--- config.mk ---
export PLATFORM = ihp-sg13g2
export DESIGN_NAME = bus_arbiter_flat
export DESIGN_NICKNAME = d
export VERILOG_FILES = /design/src/rtl/bus_pkg.sv /design/src/rtl/bus_arbiter_if.sv /design/src/rtl/rr_picker.sv /design/src/rtl/bus_arbiter.sv /design/src/flat_wrapper.sv
export SDC_FILE = /design/constraint.sdc
export NUM_CORES = 1
export LEC_CHECK = 0
export BUFFER_PORTS_ARGS = -buffer_cell sg13g2_buf_2
export CORE_MARGIN = 25
export CORE_UTILIZATION = 35
export DETAILED_ROUTE_END_ITERATION = 7
export PLACE_DENSITY = 0.8
export SLEW_MARGIN = 20
export SYNTH_ARGS = -nofsm -noshare
export SYNTH_HDL_FRONTEND = slang
export SYNTH_HIERARCHICAL = 1
export SYNTH_SLANG_ARGS = --single-unit
--- constraint.sdc ---
create_clock -name clk -period 0.9 [get_ports clk]
set_input_delay 0.09 -clock clk [delete_from_list [all_inputs] [get_ports clk]]
set_output_delay 0.09 -clock clk [all_outputs]
set_load 0.03 [all_outputs]
--- src/rtl/bus_pkg.sv ---
// Shared types and slice widths for the snooping-bus arbiter.
package bus_pkg;

    localparam int ADDR_W = 32;
    localparam int DATA_W = 32;
    localparam int OP_W   = 2;

    typedef enum logic [OP_W-1:0] {
        BUS_RD   = 2'b00,
        BUS_UPGR = 2'b01,
        BUS_RDX  = 2'b10,
        BUS_NON  = 2'b11
    } bus_op_e;

    typedef enum logic [1:0] {
        IDLE = 2'd0,
        OWN  = 2'd1,
        GAP  = 2'd2
    } arb_state_e;

endpackage

--- src/rtl/bus_arbiter_if.sv ---
// Core-side request/snoop inputs and the arbitrated broadcast bus outputs.
interface bus_arbiter_if #(
    parameter int NUM_CORES = 4
);
    import bus_pkg::*;

    localparam int ID_W = $clog2(NUM_CORES);

    // Handshake: a core raises req_core and holds it (level) until its bus
    // work is done; grant is a registered one-hot answer, and while a core's
    // grant bit is high the broadcast bus carries that core's op/address/data.
    logic [NUM_CORES-1:0]        req_core;
    logic [OP_W*NUM_CORES-1:0]   core_operation;
    logic [ADDR_W*NUM_CORES-1:0] core_address;
    logic [DATA_W*NUM_CORES-1:0] core_data;
    logic [NUM_CORES-1:0]        core_cache_hit;

    logic [NUM_CORES-1:0]        grant;
    logic [OP_W-1:0]             bus_operation;
    logic [ADDR_W-1:0]           bus_address;
    logic [DATA_W-1:0]           bus_data;
    logic                        bus_valid;
    logic [ID_W-1:0]             owner_id;
    logic                        cache_hit_out;
    logic                        timeout;
    arb_state_e                  dbg_state;

    modport master (
        input  req_core, core_operation, core_address, core_data, core_cache_hit,
        output grant, bus_operation, bus_address, bus_data, bus_valid,
               owner_id, cache_hit_out, timeout, dbg_state
    );

    modport slave (
        output req_core, core_operation, core_address, core_data, core_cache_hit,
        input  grant, bus_operation, bus_address, bus_data, bus_valid,
               owner_id, cache_hit_out, timeout, dbg_state
    );

endinterface

--- src/rtl/rr_picker.sv ---
// Combinational round-robin priority encoder: first set request after 'last', wrapping.
module rr_picker #(
    parameter int N    = 4,
    parameter int ID_W = $clog2(N)
) (
    input  logic [N-1:0]    req,
    input  logic [ID_W-1:0] last,
    output logic            valid,
    output logic [ID_W-1:0] winner
);

    logic [ID_W-1:0] idx;

    always_comb begin
        valid  = 1'b0;
        winner = '0;
        idx    = '0;
        for (int i = 1; i <= N; i++) begin
            idx = ID_W'((int'(last) + i) % N);
            if (!valid && req[idx]) begin
                valid  = 1'b1;
                winner = idx;
            end
        end
    end

endmodule

--- src/rtl/bus_arbiter.sv ---
// Round-robin owner of the shared snooping bus with a hold timeout and a
// broadcast mux that forwards the owner's operation/address/data to all snoopers.
module bus_arbiter
    import bus_pkg::*;
#(
    parameter int NUM_CORES = 4,
    parameter int MAX_HOLD  = 16
) (
    input logic            clk,
    input logic            reset,
    bus_arbiter_if.master  arb
);

    localparam int ID_W   = $clog2(NUM_CORES);
    localparam int HOLD_W = $clog2(MAX_HOLD);

    localparam logic [1:0] S_IDLE = IDLE;
    localparam logic [1:0] S_OWN  = OWN;
    localparam logic [1:0] S_GAP  = GAP;

    localparam logic [HOLD_W-1:0] HOLD_LAST = HOLD_W'(MAX_HOLD - 1);

    logic [1:0]           state_q;
    logic [NUM_CORES-1:0] grant_q;
    logic [ID_W-1:0]      owner_q;
    logic [ID_W-1:0]      last_q;
    logic [HOLD_W-1:0]    hold_q;
    logic                 timeout_q;

    logic                 pick_valid;
    logic [ID_W-1:0]      pick_id;
    logic                 owner_req;
    logic                 others_req;
    logic                 own;

    logic [OP_W-1:0]      op_slice   [NUM_CORES];
    logic [ADDR_W-1:0]    addr_slice [NUM_CORES];
    logic [DATA_W-1:0]    data_slice [NUM_CORES];

    for (genvar i = 0; i < NUM_CORES; i++) begin : g_slice
        assign op_slice[i]   = arb.core_operation[OP_W*i +: OP_W];
        assign addr_slice[i] = arb.core_address[ADDR_W*i +: ADDR_W];
        assign data_slice[i] = arb.core_data[DATA_W*i +: DATA_W];
    end

    rr_picker #(
        .N    (NUM_CORES),
        .ID_W (ID_W)
    ) u_picker (
        .req    (arb.req_core),
        .last   (last_q),
        .valid  (pick_valid),
        .winner (pick_id)
    );

    assign owner_req  = arb.req_core[owner_q];
    // grant_q is one-hot on the owner in OWN, so masking it leaves only competitors.
    assign others_req = |(arb.req_core & ~grant_q);
    assign own        = (state_q == S_OWN);

    always_ff @(posedge clk or negedge reset) begin
        if (!reset) begin
            state_q   <= S_IDLE;
            grant_q   <= '0;
            owner_q   <= '0;
            last_q    <= ID_W'(NUM_CORES - 1);
            hold_q    <= '0;
            timeout_q <= 1'b0;
        end else begin
            timeout_q <= 1'b0;
            case (state_q)
                S_IDLE: begin
                    if (pick_valid) begin
                        state_q <= S_OWN;
                        grant_q <= NUM_CORES'(1) << pick_id;
                        owner_q <= pick_id;
                        last_q  <= pick_id;
                        hold_q  <= '0;
                    end
                end
                S_OWN: begin
                    if (hold_q != HOLD_LAST) begin
                        hold_q <= hold_q + 1'b1;
                    end
                    if (!owner_req) begin
                        state_q <= S_GAP;
                        grant_q <= '0;
                    end else if (hold_q == HOLD_LAST && others_req) begin
                        state_q   <= S_GAP;
                        grant_q   <= '0;
                        timeout_q <= 1'b1;
                    end
                end
                S_GAP: begin
                    state_q <= S_IDLE;
                end
                default: begin
                    state_q <= S_IDLE;
                    grant_q <= '0;
                end
            endcase
        end
    end

    always_comb begin
        arb.bus_operation = BUS_NON;
        arb.bus_address   = '0;
        arb.bus_data      = '0;
        arb.cache_hit_out = 1'b0;
        if (own) begin
            arb.bus_operation = op_slice[owner_q];
            arb.bus_address   = addr_slice[owner_q];
            arb.bus_data      = data_slice[owner_q];
            arb.cache_hit_out = |(arb.core_cache_hit & ~grant_q);
        end
    end

    assign arb.grant     = grant_q;
    assign arb.bus_valid = own;
    assign arb.owner_id  = owner_q;
    assign arb.timeout   = timeout_q;
    assign arb.dbg_state = arb_state_e'(state_q);

endmodule

--- src/flat_wrapper.sv ---
// flat-port wrapper written by rule: the top's interface ports become plain ports
module bus_arbiter_flat import bus_pkg::*;
#(
    parameter int NUM_CORES = 4,
    parameter int MAX_HOLD  = 16
)
  (clk, reset, arb_req_core, arb_core_operation, arb_core_address, arb_core_data, arb_core_cache_hit, arb_grant, arb_bus_operation, arb_bus_address, arb_bus_data, arb_bus_valid, arb_owner_id, arb_cache_hit_out, arb_timeout, arb_dbg_state);
  bus_arbiter_if #(.NUM_CORES(NUM_CORES)) arb_i ();
  input logic clk;
  input logic reset;
  input wire logic [$bits(arb_i.req_core)-1:0] arb_req_core;
  input wire logic [$bits(arb_i.core_operation)-1:0] arb_core_operation;
  input wire logic [$bits(arb_i.core_address)-1:0] arb_core_address;
  input wire logic [$bits(arb_i.core_data)-1:0] arb_core_data;
  input wire logic [$bits(arb_i.core_cache_hit)-1:0] arb_core_cache_hit;
  output wire logic [$bits(arb_i.grant)-1:0] arb_grant;
  output wire logic [$bits(arb_i.bus_operation)-1:0] arb_bus_operation;
  output wire logic [$bits(arb_i.bus_address)-1:0] arb_bus_address;
  output wire logic [$bits(arb_i.bus_data)-1:0] arb_bus_data;
  output wire logic [$bits(arb_i.bus_valid)-1:0] arb_bus_valid;
  output wire logic [$bits(arb_i.owner_id)-1:0] arb_owner_id;
  output wire logic [$bits(arb_i.cache_hit_out)-1:0] arb_cache_hit_out;
  output wire logic [$bits(arb_i.timeout)-1:0] arb_timeout;
  output wire logic [$bits(arb_i.dbg_state)-1:0] arb_dbg_state;
  assign arb_i.req_core = arb_req_core;
  assign arb_i.core_operation = arb_core_operation;
  assign arb_i.core_address = arb_core_address;
  assign arb_i.core_data = arb_core_data;
  assign arb_i.core_cache_hit = arb_core_cache_hit;
  assign arb_grant = arb_i.grant;
  assign arb_bus_operation = arb_i.bus_operation;
  assign arb_bus_address = arb_i.bus_address;
  assign arb_bus_data = arb_i.bus_data;
  assign arb_bus_valid = arb_i.bus_valid;
  assign arb_owner_id = arb_i.owner_id;
  assign arb_cache_hit_out = arb_i.cache_hit_out;
  assign arb_timeout = arb_i.timeout;
  assign arb_dbg_state = arb_i.dbg_state;
  bus_arbiter #(.NUM_CORES(NUM_CORES), .MAX_HOLD(MAX_HOLD)) u_core (.clk(clk), .reset(reset), .arb(arb_i));
endmodule
==> flow_results.org, run 1 <==
** Outcome
- The run finished, with violations left.
- The checks that failed: negative setup slack.

** Placed design
- Detailed placement finished with a half-perimeter wire length of 24.19 mm.
- At the end of routability-driven placement, the weighted congestion stood at just under 0.7.
- # placed instances :: between 600 and 700
- Input and output buffers added on the ports amount to 350.

** Floorplanning
- Tap cell count :: 0
- Floorplan row count :: 31
- Die boundary width :: ~170 um
- Effective utilization at floorplan :: between 30% and 40%
- The total area inside the core boundary comes to roughly 14000 um2.
- Top Ports :: between 300 and 400
- The die covers around 29000 um2.
- The die is ~170 um tall.

** Timing
- The hold violation total from the final report is 0.
- The number of max-fanout violations in the final report came to 0.
- Final Setup Violations :: 80
- Setup WS post-layout :: -0.3075 ns
- Number of pins exceeding their max-slew limit in the final report :: 0
- Subtracting the final worst setup slack from the clock period gives roughly 1.2 ns.
- Clock skew on the completed layout was measured at 0.006255 ns.
- Timing would allow up to 828.2 MHz.
- Worst Hold Slack :: roughly 0.16 ns
- Final critical-path share of the clock period :: 134.2%
- At the pin with the least slew margin, the transition time is roughly 0.17 ns.
- Headroom to the max-slew limit came out at about 93%.
- RSZ-0062 raised after global routing :: yes

** Clock tree
- Clock-pin slew on the worst setup and hold paths :: around 0.040 ns
- The number of hold buffers added after CTS was 0.
- Clock insertion delay at the later pin of the skew report :: ~0.18 ns
- Clock Tree Root :: sg13g2_buf_4
- Maximum root-to-sink buffer count :: 2
- The number of clock buffers added by TritonCTS is 5.
- Number of H-tree branching levels :: 2
- TritonCTS built the clock tree.
- The tree built by TritonCTS fans out to 15 sinks.

** Logic synthesis
- Cell area after synthesis :: around 5000 um2
- Yosys Warn Count :: 5
- In this run, synthesis produced a sequential element count of 15.
- Number of library cell types mapped by synthesis :: 30
- Of the synthesized area, sequential elements account for 14.66%.
- In the synthesized netlist, the cells that appear most often are 66 x sg13g2_mux4_1, 64 x sg13g2_and2_1, 15 x sg13g2_dfrbpq_1, 12 x sg13g2_inv_1.
- Most common cell in the netlist :: sg13g2_mux4_1
- Synth Area per Inst :: ~19 um2
- The largest total area in the synthesized netlist belongs to sg13g2_mux4_1.
- In the synthesized netlist the dominant register cell turns out to be sg13g2_dfrbpq_1.
- Post-synthesis net count :: ~540
- After synthesis, the largest area contributor takes up around 50% of total cell area.
- Synthesized netlist cell count :: 263
- Synth top area cells :: sg13g2_mux4_1 50%, sg13g2_dfrbpq_1 15%, sg13g2_and2_1 12%, sg13g2_buf_4 2.3%, sg13g2_buf_2 2.0%

** Worst setup path
- Setup slack of the worst register-to-register path :: -0.29 ns
- The critical path contains buffers and inverters numbering 3 combined.
- Top Family by Delay on Critical Path :: buffers and inverters
- Crit path launch :: u_core/arb.owner_id[0]$_DFFE_PN0P_
- Crit path capture type :: output port
- Most common cell on crit path :: sg13g2_buf_16
- Slowest stage cell on the critical path :: sg13g2_mux4_1
- The critical path is of the flop to output port type.
- Max Fanout on Critical Path :: 7
- The signal on the critical path passes through buf_16 -> buf_16 -> mux4_1 -> and2_2 -> buf_8.
- STA classifies the critical path startpoint as a flop.
- For the worst setup path, the data arrival time is approximately 1.1 ns.
- Worst r2r src :: u_core/arb.owner_id[0]$_DFFE_PN0P_
- At the worst endpoint, the required time is roughly 0.81 ns.
- Maximum single-stage delay on the critical path :: 0.27 ns

** Global routing
- Vias in the first global route :: 4121
- Wire length of the first global-routing pass :: 38.40 mm
- Entering global routing, the biggest net connects 9 pins.
- The initial antenna violation count came to 0.
- GRT Resource Usage Total :: between 10% and 20%
- Residual overflow from global routing :: 0

** Pwr
- Total power :: 15.82 mW
- Total power per unit cell area :: roughly 1500 nW/um2
- The analysis attributes to cell leakage a power of between 300 and 400 nW.
- Max VDD drop :: 17.78 mV

** Routing
- After detailed routing, the average wire length per cell comes to 43.94 um.
- Dividing the detail-routed via count by the number of cells gives 6.236.
- DRT iter0 DRCs :: 336
- The first TritonRoute pass finished after 4 iterations.
- After detailed routing, the number of remaining DRC violations is 0.
- Post-detailed-route count of antenna-violating nets :: 0
- Vias after detailed routing :: around 4300
- Wires add up to 30.50 mm.

** Min path
- Worst Hold Class :: primary input to asynchronous set/reset pin

** Finish
- Number of fillers in the final layout :: ~560
- Post-route insts no fill :: 694
- Area growth from synthesis to layout :: 111.3%
- Fraction of final layout cells with drive strength greater than 1 :: 69.16%
- 0 antenna diodes ended up in the layout.
- Final net count :: approximately 970

** Run
- Max-cap violations in this run came to 0.
-- repair_timing --
action                                  CTS  global route
endpoints found under the setup margin   80            83
pin swaps                                23            25
resized for setup                       134            66
setup buffers                            14            10
-- flip-flops by register name, indices dropped and copies added (netlist names) --
| signal | cells |
|---|---|
| u_core/arb.grant | 4 |
| u_core/last_q | 2 |
| u_core/hold_q | 4 |
| u_core/arb.dbg_state | 2 |
| u_core/arb.owner_id | 2 |
| u_core/arb.timeout | 1 |
-- area by class of cell --
cell class                 instances  area [um2]  share of cell area [%]
sequential                        15       745.7                   7.041
inverter                          13       99.79                  0.9423
timing repair buffer             455        5694                   53.76
clock buffer                       6       79.83                  0.7538
clock inverter                     1       5.443                 0.05140
multi-input combinational        204        3966                   37.45
-- per-layer routing --
layer,part of all wire [%],GRT usage [%],routed length (um)
Metal2,52,32.99,16000
Metal5,0.062,0,19
Metal4,5.9,0.4550,1807
Metal3,42,18.73,12670
-- logic make-up after synthesis --
logic type	synth area share [%]
mux	51.61
simple gates	19.04
xor+xnor	0.2896
compound gates	6.038
buf+inv	8.361
flops	14.66
-- stage by stage --
stage	cell area (um2)	setup TNS, ns	setup WS (ns)	util [%]
after floorplan	5298	-2.549	-0.08448	-
after global placement	8872	-4.816	-0.09479	63.61
after detailed placement	8872	-6.399	-0.1569	63.61
after CTS	10060	-18.57	-0.2830	72.10
after global routing	10590	-22.39	-0.3595	75.92
final	10590	-17.96	-0.3075	75.92
-- power breakdown --
part           total (mW)  internal [mW]  switching (mW)
logic                13.9           8.47            5.47
registers            1.48           1.31           0.173
clock network       0.393          0.219           0.174
total                15.8           10.0            5.82
-- path summary, 6_finish.rpt --
kind / cells past startpoint / end
worst max-delay path: 5 / arb_bus_data[10]
worst min-delay path: 1 / u_core/arb.grant[2]$_DFFE_PN0P_
worst max register to register: 8 / u_core/arb.grant[1]$_DFFE_PN0P_
worst min register to register: 2 / u_core/hold_q[3]$_DFFE_PN0P_
max in group asynchronous: 2 / u_core/last_q[1]$_DFFE_PN1P_
min in group clk: 2 / u_core/hold_q[3]$_DFFE_PN0P_
-- worst register-to-register path, delay by kind of cell (launching register included) --
family | cells | stage delay (ns)
buffers and inverters | 5 | 0.45
AO/OA/AOI/OAI | 1 | 0.15
AND/OR/NAND/NOR | 2 | 0.23
flip-flops | 1 | 0.25
-- placed cells by master, fill, tap and decap left out, drive strengths merged, types with 4 or more instances in the layout --
cell / n
buf: 461
mux4: 66
and2: 64
dfrbpq: 15
inv: 14
nand2b: 12
o21ai: 9
a22oi: 8
nor2: 8
a21oi: 7
mux2: 4
nand3: 4
a221oi: 4
nand2: 4
Power figures use the tool's default switching activity.
==> run 2: changes to the inputs <==
--- a/config.mk
+++ b/config.mk
@@ -9,6 +9,7 @@
 export CORE_MARGIN = 25
 export CORE_UTILIZATION = 35
 export DETAILED_ROUTE_END_ITERATION = 7
+export MAX_ROUTING_LAYER = Metal4
 export PLACE_DENSITY = 0.8
 export SLEW_MARGIN = 20
 export SYNTH_ARGS = -nofsm -noshare
==> run 2 against run 1 <==
The flow still finishes with violations (negative setup slack). Register-to-register slack about the same. Largest power group unchanged. Clock power is essentially flat. Combinational power is essentially flat.
==> flow_results.org, run 2 (synthesis results as in run 1) <==
** Timing
- The share of the clock period used by the worst path came to 132.3% (was 134.2%).
- The hold violation total from the final report came to 0 (unchanged).
- Number of max-fanout violations in the final report :: 0 (unchanged)
- Setup WS post-layout :: -0.2903 ns (was -0.3075 ns)
- Tightest slew margin relative to the limit :: 92.96% (was 93.12%)
- Period minus WS final :: 1.190 ns (was 1.207 ns)
- Number of pins exceeding their max-slew limit in the final report :: 0 (unchanged)
- Final Setup Violations :: 77 (was 80)
- Least-Margin Pin Slew :: 0.1765 ns (was 0.1726 ns)
- RSZ-0062 raised after global routing: yes (unchanged).
- Maximum clock frequency :: 840.1 MHz (was 828.2 MHz)
- The worst clock skew was 0.006724 ns (was 0.006255 ns).

** Outcome
- Violated checks :: negative setup slack (unchanged)
- Outcome :: finished, violations left (unchanged)

** Finish
- The count of inserted antenna diode cells came to 0 (unchanged).
- The layout net count is 968 (unchanged).
- Post-route insts no fill :: 694 (unchanged)
- Most common cell after layout, fill and taps aside :: sg13g2_buf_2 (unchanged)
- Area growth from synthesis to layout :: 110.9% (was 111.3%)
- Fraction of final layout cells with drive strength greater than 1 :: 68.73% (was 69.16%)
- Top library cells by usage in the layout, fill and taps aside :: 302 x sg13g2_buf_2, 66 x sg13g2_buf_8, 66 x sg13g2_mux4_1, 41 x sg13g2_buf_4, 39 x sg13g2_buf_1 (was 302 x sg13g2_buf_2, 67 x sg13g2_buf_8, 66 x sg13g2_mux4_1, 40 x sg13g2_buf_4, 39 x sg13g2_buf_1)

** Floorplanning
- The top-level port count came to 351 (unchanged).
- The standard-cell row count is 31 (unchanged).
- Chip Height :: 169.7 um (unchanged)
- The number of tap cells inserted was 0 (unchanged).
- The die area is 28790 um2 (unchanged).
- Die boundary width :: 169.7 um (unchanged)
- Placeable Area :: 13950 um2 (unchanged)
- Effective utilization at floorplan :: 35.94% (unchanged)

** Worst setup path
- The slack of the worst reg-to-reg path came to -0.29 ns (about the same).
- Arrival time of the worst setup path :: 1.26 ns (was 1.12 ns)
- The type of the setup path with the least slack is flop to flop (was flop to output port).
- Crit path capture type :: flop (was output port)
- Crit path capture :: u_core/arb.grant[1]$_DFFE_PN0P_ (was arb_bus_data[10])
- The data required time of the critical path is 0.97 ns (was 0.81 ns).
- The maximum net fanout on the critical path is 6 (was 7).
- The slowest cell on the critical path was sg13g2_dfrbpq_2 (was sg13g2_mux4_1).
- The worst reg2reg path startpoint is u_core/arb.owner_id[0]$_DFFE_PN0P_ (unchanged).
- Reg2reg path depth :: 8 (unchanged)
- Most common cell on crit path :: sg13g2_buf_8 (was sg13g2_buf_16)
- Crit path launch :: u_core/arb.owner_id[0]$_DFFE_PN0P_ (unchanged)
- The endpoint of the most critical register-to-register path was u_core/arb.grant[1]$_DFFE_PN0P_ (unchanged).
- Ordered list of cells on the worst path :: buf_8 -> buf_16 -> buf_8 -> nand3b_1 -> buf_4 -> buf_8 -> a221oi_1 -> nand2b_1 (was buf_16 -> buf_16 -> mux4_1 -> and2_2 -> buf_8)
- The critical path launch point type was a flop (unchanged).
- Maximum single-stage delay on the critical path :: 0.25 ns (was 0.27 ns)

** Min path
- Worst Hold Class :: primary input to asynchronous set/reset pin (unchanged)

** Placed design
- # placed instances :: 664 (unchanged)
- The number of port buffers was 350 (unchanged).
- The global placement routability congestion came to 0.8802 (was 0.6937).
- HPWL after DPL :: 24.19 mm (unchanged)

** Routing
- The wire length on Metal4 came to 1.756 mm (was 1.807 mm).
- Drt drc :: 0 (unchanged)
- The detailed-route wire length per cell was 43.80 um (was 43.94 um).
- The remaining antenna violation count after routing was 0 (unchanged).
- Wire length the detailed router placed on Metal2 :: 15.94 mm (was 16.00 mm)
- DRT iter0 DRCs :: 389 (was 336)
- The post-detailed-route via-to-cell ratio was 6.167 (was 6.236).
- The uppermost metal layer occupied by signal nets was Metal4 (was Metal5).
- Final wirelength :: 30.40 mm (was 30.50 mm)
- Routed Metal3 length :: 12.70 mm (was 12.67 mm)
- The first-pass iteration count of the detailed router is 4 (unchanged).
- The via count came to 4280 (was 4328).

** Clock tree
- Clock insertion delay at the later pin of the skew report :: 0.19 ns (was 0.18 ns)
- The maximum level of the CTS H-tree was 2 (unchanged).
- Clock Tree Root :: sg13g2_buf_4 (unchanged)
- Clock-pin slew on the worst setup and hold paths :: 0.04 ns (about the same)
- Count of clock tree sinks :: 15 (unchanged)
- TritonCTS clock tree :: built (unchanged)
- The TritonCTS buffer count was 5 (unchanged).
- The maximum clock path buffer count was 2 (unchanged).

** Pwr
- The total chip power was 15.74 mW (was 15.82 mW).
- Total power per unit cell area :: 1489 nW/um2 (was 1493 nW/um2)
- Static Leak :: 352.1 nW (was 351.1 nW)
- The highest ir drop seen on vdd is 17.92 mV (was 17.78 mV).

** Run
- Maxcap violations :: 0 (unchanged)

** Global routing
- The number of global-route vias before repair was 4157 (was 4121).
- GRT Resource Usage Total :: 17.50% (was 12.63%)
- Number of antenna violations at the first check in global routing :: 0 (unchanged)
- Residual overflow from global routing :: 0 (unchanged)
- The pin count of the biggest net entering global routing is 9 (unchanged).
- Wire length of the first global-routing pass :: 38.51 mm (was 38.40 mm)
==> run 2: cell count changes in the layout (fill, tap and decap cells not counted) <==
| cell | previous run | this run |
|---|---|---|
| sg13g2_and2_1 | 29 | 30 |
| sg13g2_and2_2 | 35 | 34 |
| sg13g2_buf_4 | 40 | 41 |
| sg13g2_buf_8 | 67 | 66 |
| sg13g2_inv_1 | 8 | 9 |
| sg13g2_inv_2 | 3 | 2 |
| sg13g2_nand2_1 | 1 | 2 |
| sg13g2_nand2_2 | 3 | 2 |
==> run 2: per-layer routing <==
layer / track usage, % / up-vias
Metal1: - / 1964
Metal2: 32.81 / 2089
Metal3: 18.75 / 227
Metal4: 0.5805 / 0
Metal5: - / -
==> run 2: timing repair <==
action / in CTS / in global routing
hold buffers: 0 / 0
resized for setup: 134 / 62
setup buffers: 14 / 10
endpoints found under the setup margin: 80 / 83
cloned: 0 / 0
pin swaps: 23 / 25
==> run 2: worst min-delay path by stage <==
stage                                       startpoint                               to  slack [ns]
after floorplan                                  reset  u_core/arb.grant[0]$_DFFE_PN0P_        0.19
after global placement    u_core/hold_q[3]$_DFFE_PN0P_     u_core/hold_q[3]$_DFFE_PN0P_        0.29
after detailed placement  u_core/hold_q[3]$_DFFE_PN0P_     u_core/hold_q[3]$_DFFE_PN0P_        0.29
after CTS                                        reset  u_core/arb.grant[2]$_DFFE_PN0P_        0.16
after global routing                             reset  u_core/arb.grant[2]$_DFFE_PN0P_        0.15
final                                            reset  u_core/arb.grant[2]$_DFFE_PN0P_        0.16
==> run 2: power by group <==
| group | total [mW] | switching, mW | internal (mW) |
|---|---|---|---|
| combinational | 13.9 | 5.42 | 8.44 |
| sequential | 1.48 | 0.172 | 1.31 |
| clock | 0.395 | 0.176 | 0.219 |
| total | 15.7 | 5.77 | 9.97 |
==> run 2: cell type report <==
class | count | area [um2]
Inverter | 13 | 97.98
Clock inverter | 1 | 5.443
Multi-Input combinational cell | 204 | 3961
Timing Repair Buffer | 455 | 5685
Fill cell | 558 | 3375
Sequential cell | 15 | 745.7
Clock buffer | 6 | 79.83
==> run 2: metrics by stage <==
step	hold WS (ns)	utilization (%)	area [um2]	setup WS [ns]	setup TNS [ns]
after CTS	0.1600	72.10	10060	-0.2830	-18.57
after detailed placement	0.2893	63.61	8872	-0.1569	-6.399
final	0.1558	75.81	10570	-0.2903	-17.83
after global placement	0.2897	63.61	8872	-0.09479	-4.816
after global routing	0.1515	75.81	10570	-0.3583	-22.30
after floorplan	0.1870	-	5298	-0.08448	-2.549
==> run 2: worst max-delay path: cells and delay by family (launching register included) <==
kind                   cells  cell delay, ns
and+or+nand+nor            2            0.23
buffers and inverters      5            0.45
DFF                        1            0.25
AOI/OAI and AO/OA          1            0.15
==> run 3: changes to the inputs <==
--- a/config.mk
+++ b/config.mk
@@ -11,6 +11,7 @@
 export DETAILED_ROUTE_END_ITERATION = 7
 export MAX_ROUTING_LAYER = Metal4
 export PLACE_DENSITY = 0.8
+export SKIP_LAST_GASP = 1
 export SLEW_MARGIN = 20
 export SYNTH_ARGS = -nofsm -noshare
 export SYNTH_HDL_FRONTEND = slang
==> run 3 against run 2 <==
The run still ends with negative setup slack unresolved. Worst setup slack worse by 0.0069 ns. Via count increased by 1.4%. Flip-flop and latch count unchanged. Final cell count up 0.14%. Routed wire length rose by 1.6%. Clock skew is 0.00095 ns lower. Highest routed layer unchanged.
==> flow_results.org, run 3 (synthesis results as in run 1) <==
** Outcome
- Outcome: finished, violations left (unchanged).
- Violated checks: negative setup slack (unchanged).

** Worst setup path
- Req. time, crit path :: 0.96 ns (was 0.97 ns)
- Ordered list of cells on the worst path: buf_8 -> buf_16 -> buf_8 -> nand3b_1 -> buf_4 -> buf_8 -> a221oi_1 -> nand2b_1 (unchanged).
- Maximum single-stage delay on the critical path :: 0.25 ns (about the same)
- Reg2reg path depth :: 8 (unchanged)
- Slowest stage cell on the critical path :: sg13g2_dfrbpq_2 (unchanged)
- Setup slack of the worst register-to-register path :: -0.30 ns (was -0.29 ns)
- The startpoint of the worst setup timing path was u_core/arb.owner_id[0]$_DFFE_PN0P_ (unchanged).
- The most repeated library cell on the critical path is sg13g2_buf_8 (unchanged).
- Arrival time of the worst setup path :: 1.26 ns (about the same)
- Crit path capture type :: flop (unchanged)
- The critical path launch point type is a flop (unchanged).
- Max Fanout on Critical Path :: 6 (unchanged)
- Worst r2r src :: u_core/arb.owner_id[0]$_DFFE_PN0P_ (unchanged)
- The type of the setup path with the least slack was flop to flop (unchanged).

** Timing
- Number of pins exceeding their max-slew limit in the final report :: 0 (unchanged)
- The worst-case headroom to the max-slew limit came to 91.98% (was 92.96%).
- Final Setup Violations :: 80 (was 77)
- Final critical-path share of the clock period :: 133.0% (was 132.3%)
- The worst clock skew came to 0.005773 ns (was 0.006724 ns).
- The highest clock rate is 835.3 MHz (was 840.1 MHz).
- RSZ-0062 raised after global routing: yes (unchanged).
- Setup WS post-layout :: -0.2972 ns (was -0.2903 ns)
- The number of max-fanout violations in the final report was 0 (unchanged).
- The worst-case hold slack was 0.1576 ns (was 0.1558 ns).
- Period minus WS final :: 1.197 ns (was 1.190 ns)
- The hold violation total from the final report was 0 (unchanged).
- Least-Margin Pin Slew :: 0.2012 ns (was 0.1765 ns)

** Routing
- The first-pass iteration count of the detailed router was 4 (unchanged).
- The via count is 4342 (was 4280).
- The wire length on Metal4 was 1.921 mm (was 1.756 mm).
- Routed Metal3 length :: 12.79 mm (was 12.70 mm)
- Post-detailed-route count of antenna-violating nets :: 0 (unchanged)
- The number of DRC violations after detailed routing came to 0 (unchanged).
- The initial detailed-routing violation count is 360 (was 389).
- Final wirelength :: 30.87 mm (was 30.40 mm)
- The post-detailed-route via-to-cell ratio was 6.247 (was 6.167).
- The routed length on Metal2 came to 16.16 mm (was 15.94 mm).
- The detailed-route wire length per cell is 44.42 um (was 43.80 um).

** Pwr
- Static Leak :: 352.2 nW (was 352.1 nW)
- Max VDD drop :: 19.67 mV (was 17.92 mV)
- The power density relative to cell area is 1493 nW/um2 (was 1489 nW/um2).
- The internal power contribution is 9.983 mW (was 9.974 mW).
- The part of the total power dissipated in combinational logic came to 88.1% (about the same).
- The clock share of power is 2.5% (about the same).
- Switching part of the total :: 36.79% (was 36.65%)
- Sequential group share of total power :: 9.3% (was 9.4%)
- The net switching component of the power is 5.812 mW (was 5.770 mW).

** Placed design
- The final HPWL from detailed placement is 24.19 mm (unchanged).
- The number of port buffers came to 350 (unchanged).
- The global placement routability congestion came to 0.8802 (unchanged).
- Placement-stage cell area :: 8872 um2 (unchanged)

** Finish
- Design area :: 10580 um2 (was 10570 um2)
- Most common cell after layout, fill and taps aside :: sg13g2_buf_2 (unchanged)
- The count of inserted antenna diode cells came to 0 (unchanged).
- Fraction of final layout cells with drive strength greater than 1 :: 68.49% (was 68.73%)
- The layout net count is 969 (was 968).
- Top library cells by usage in the layout, fill and taps aside :: 300 x sg13g2_buf_2, 66 x sg13g2_buf_8, 66 x sg13g2_mux4_1, 42 x sg13g2_buf_4, 41 x sg13g2_buf_1 (was 302 x sg13g2_buf_2, 66 x sg13g2_buf_8, 66 x sg13g2_mux4_1, 41 x sg13g2_buf_4, 39 x sg13g2_buf_1)
- Area growth from synthesis to layout :: 111.1% (was 110.9%)

** Floorplanning
- The initial cell density of the core is 35.94% (unchanged).
- Die area :: 28790 um2 (unchanged)
- The floorplan die width is 169.7 um (unchanged).
- The standard-cell row count was 31 (unchanged).
- Placeable Area :: 13950 um2 (unchanged)
- The top-level port count came to 351 (unchanged).
- Chip Height :: 169.7 um (unchanged)
- Tap cell count :: 0 (unchanged)

** Global routing
- Wire length of the first global-routing pass :: 38.50 mm (was 38.51 mm)
- Number of antenna violations at the first check in global routing :: 0 (unchanged)
- The number of global-route vias before repair was 4149 (was 4157).
- The pin count of the biggest net entering global routing is 9 (unchanged).
- The overflow left after global routing was 0 (unchanged).
- GRT Resource Usage Total :: 17.49% (was 17.50%)

** Clock tree
- Count of clock tree sinks :: 15 (unchanged)
- The clock-pin slew reported for the worst setup and hold paths after clock tree synthesis was 0.04 ns (about the same).
- Number of H-tree branching levels :: 2 (unchanged)
- The clock tree from TritonCTS is built (unchanged).
- Clock Tree Root :: sg13g2_buf_4 (unchanged)
- Maximum root-to-sink buffer count :: 2 (unchanged)
- Clock insertion delay at the later pin of the skew report :: 0.18 ns (was 0.19 ns)
- The hold buffer count at CTS was 0 (unchanged).
- CTS buffer count :: 5 (unchanged)

** Run
- Maxcap violations :: 0 (unchanged)

** Min path
- The path class of the lowest-slack min-delay path is primary input to asynchronous set/reset pin (unchanged).
[run 3: cell count changes in the layout (fill, tap and decap cells not counted), sizes merged]
| cell | previous run | this run |
|---|---|---|
| buf | 461 | 462 |
[run 3: cell type report]
class	count	area [um2]
timing repair buffer	456	5695
multi-input combinational	204	3961
fill	553	3368
sequential	15	745.7
inverter	13	94.35
clock buffer	6	79.83
clock inverter	1	5.443
[run 3: worst max-delay path: cells and delay by family (launching register included)]
family,cells,cell delay [ns]
buf+inv,5,0.45
simple gates,2,0.23
compound gates,1,0.15
flops,1,0.25
[run 3: path summary, 6_finish.rpt]
kind | to
worst max-delay path | u_core/arb.grant[1]$_DFFE_PN0P_
worst min-delay path | u_core/arb.grant[2]$_DFFE_PN0P_
worst max register to register | u_core/arb.grant[1]$_DFFE_PN0P_
worst min register to register | u_core/hold_q[3]$_DFFE_PN0P_
max in group asynchronous | u_core/hold_q[0]$_DFFE_PN0P_
min in group clk | u_core/hold_q[3]$_DFFE_PN0P_
[run 3: repair_timing]
item,CTS,global route
gates resized for setup,133,62
endpoints found under the setup margin,80,83
pin swaps,22,21
setup buffers,14,11
[run 3: power by group through the flow]
| stage | Sequential [mW] | Clock (mW) | Combinational (mW) |
|---|---|---|---|
| 3_3_place_gp | 1.44 | 0 | 10.1 |
| 4_1_cts | 1.47 | 0.397 | 12.5 |
| 6_report | 1.48 | 0.397 | 13.9 |
| 5_1_grt | 1.50 | 0.441 | 14.5 |
| 2_1_floorplan | 1.56 | 0 | 7.29 |
| 3_5_place_dp | 1.45 | 0 | 10.3 |
[run 3: layer usage]
layer | share of wire [%] | track usage, % | vias up
Metal5 | 0 | - | -
Metal4 | 6.2 | 0.5805 | 0
Metal3 | 41 | 18.73 | 259
Metal2 | 52 | 32.79 | 2121
Metal1 | - | - | 1962
[run 3: metrics by stage]
stage          total power, mW  setup slack, ns  cells  TNS, ns  utilization (%)
3_5_place_dp             11.79          -0.1569    664   -6.399            63.61
4_1_cts                  14.36          -0.2830    685   -18.57            72.03
3_3_place_gp             11.57         -0.09479    664   -4.816            63.61
5_1_grt                  16.39          -0.3605    695   -22.69            75.86
6_report                 15.80          -0.2972    695   -18.15            75.86
2_1_floorplan            8.852         -0.08448    263   -2.549                -
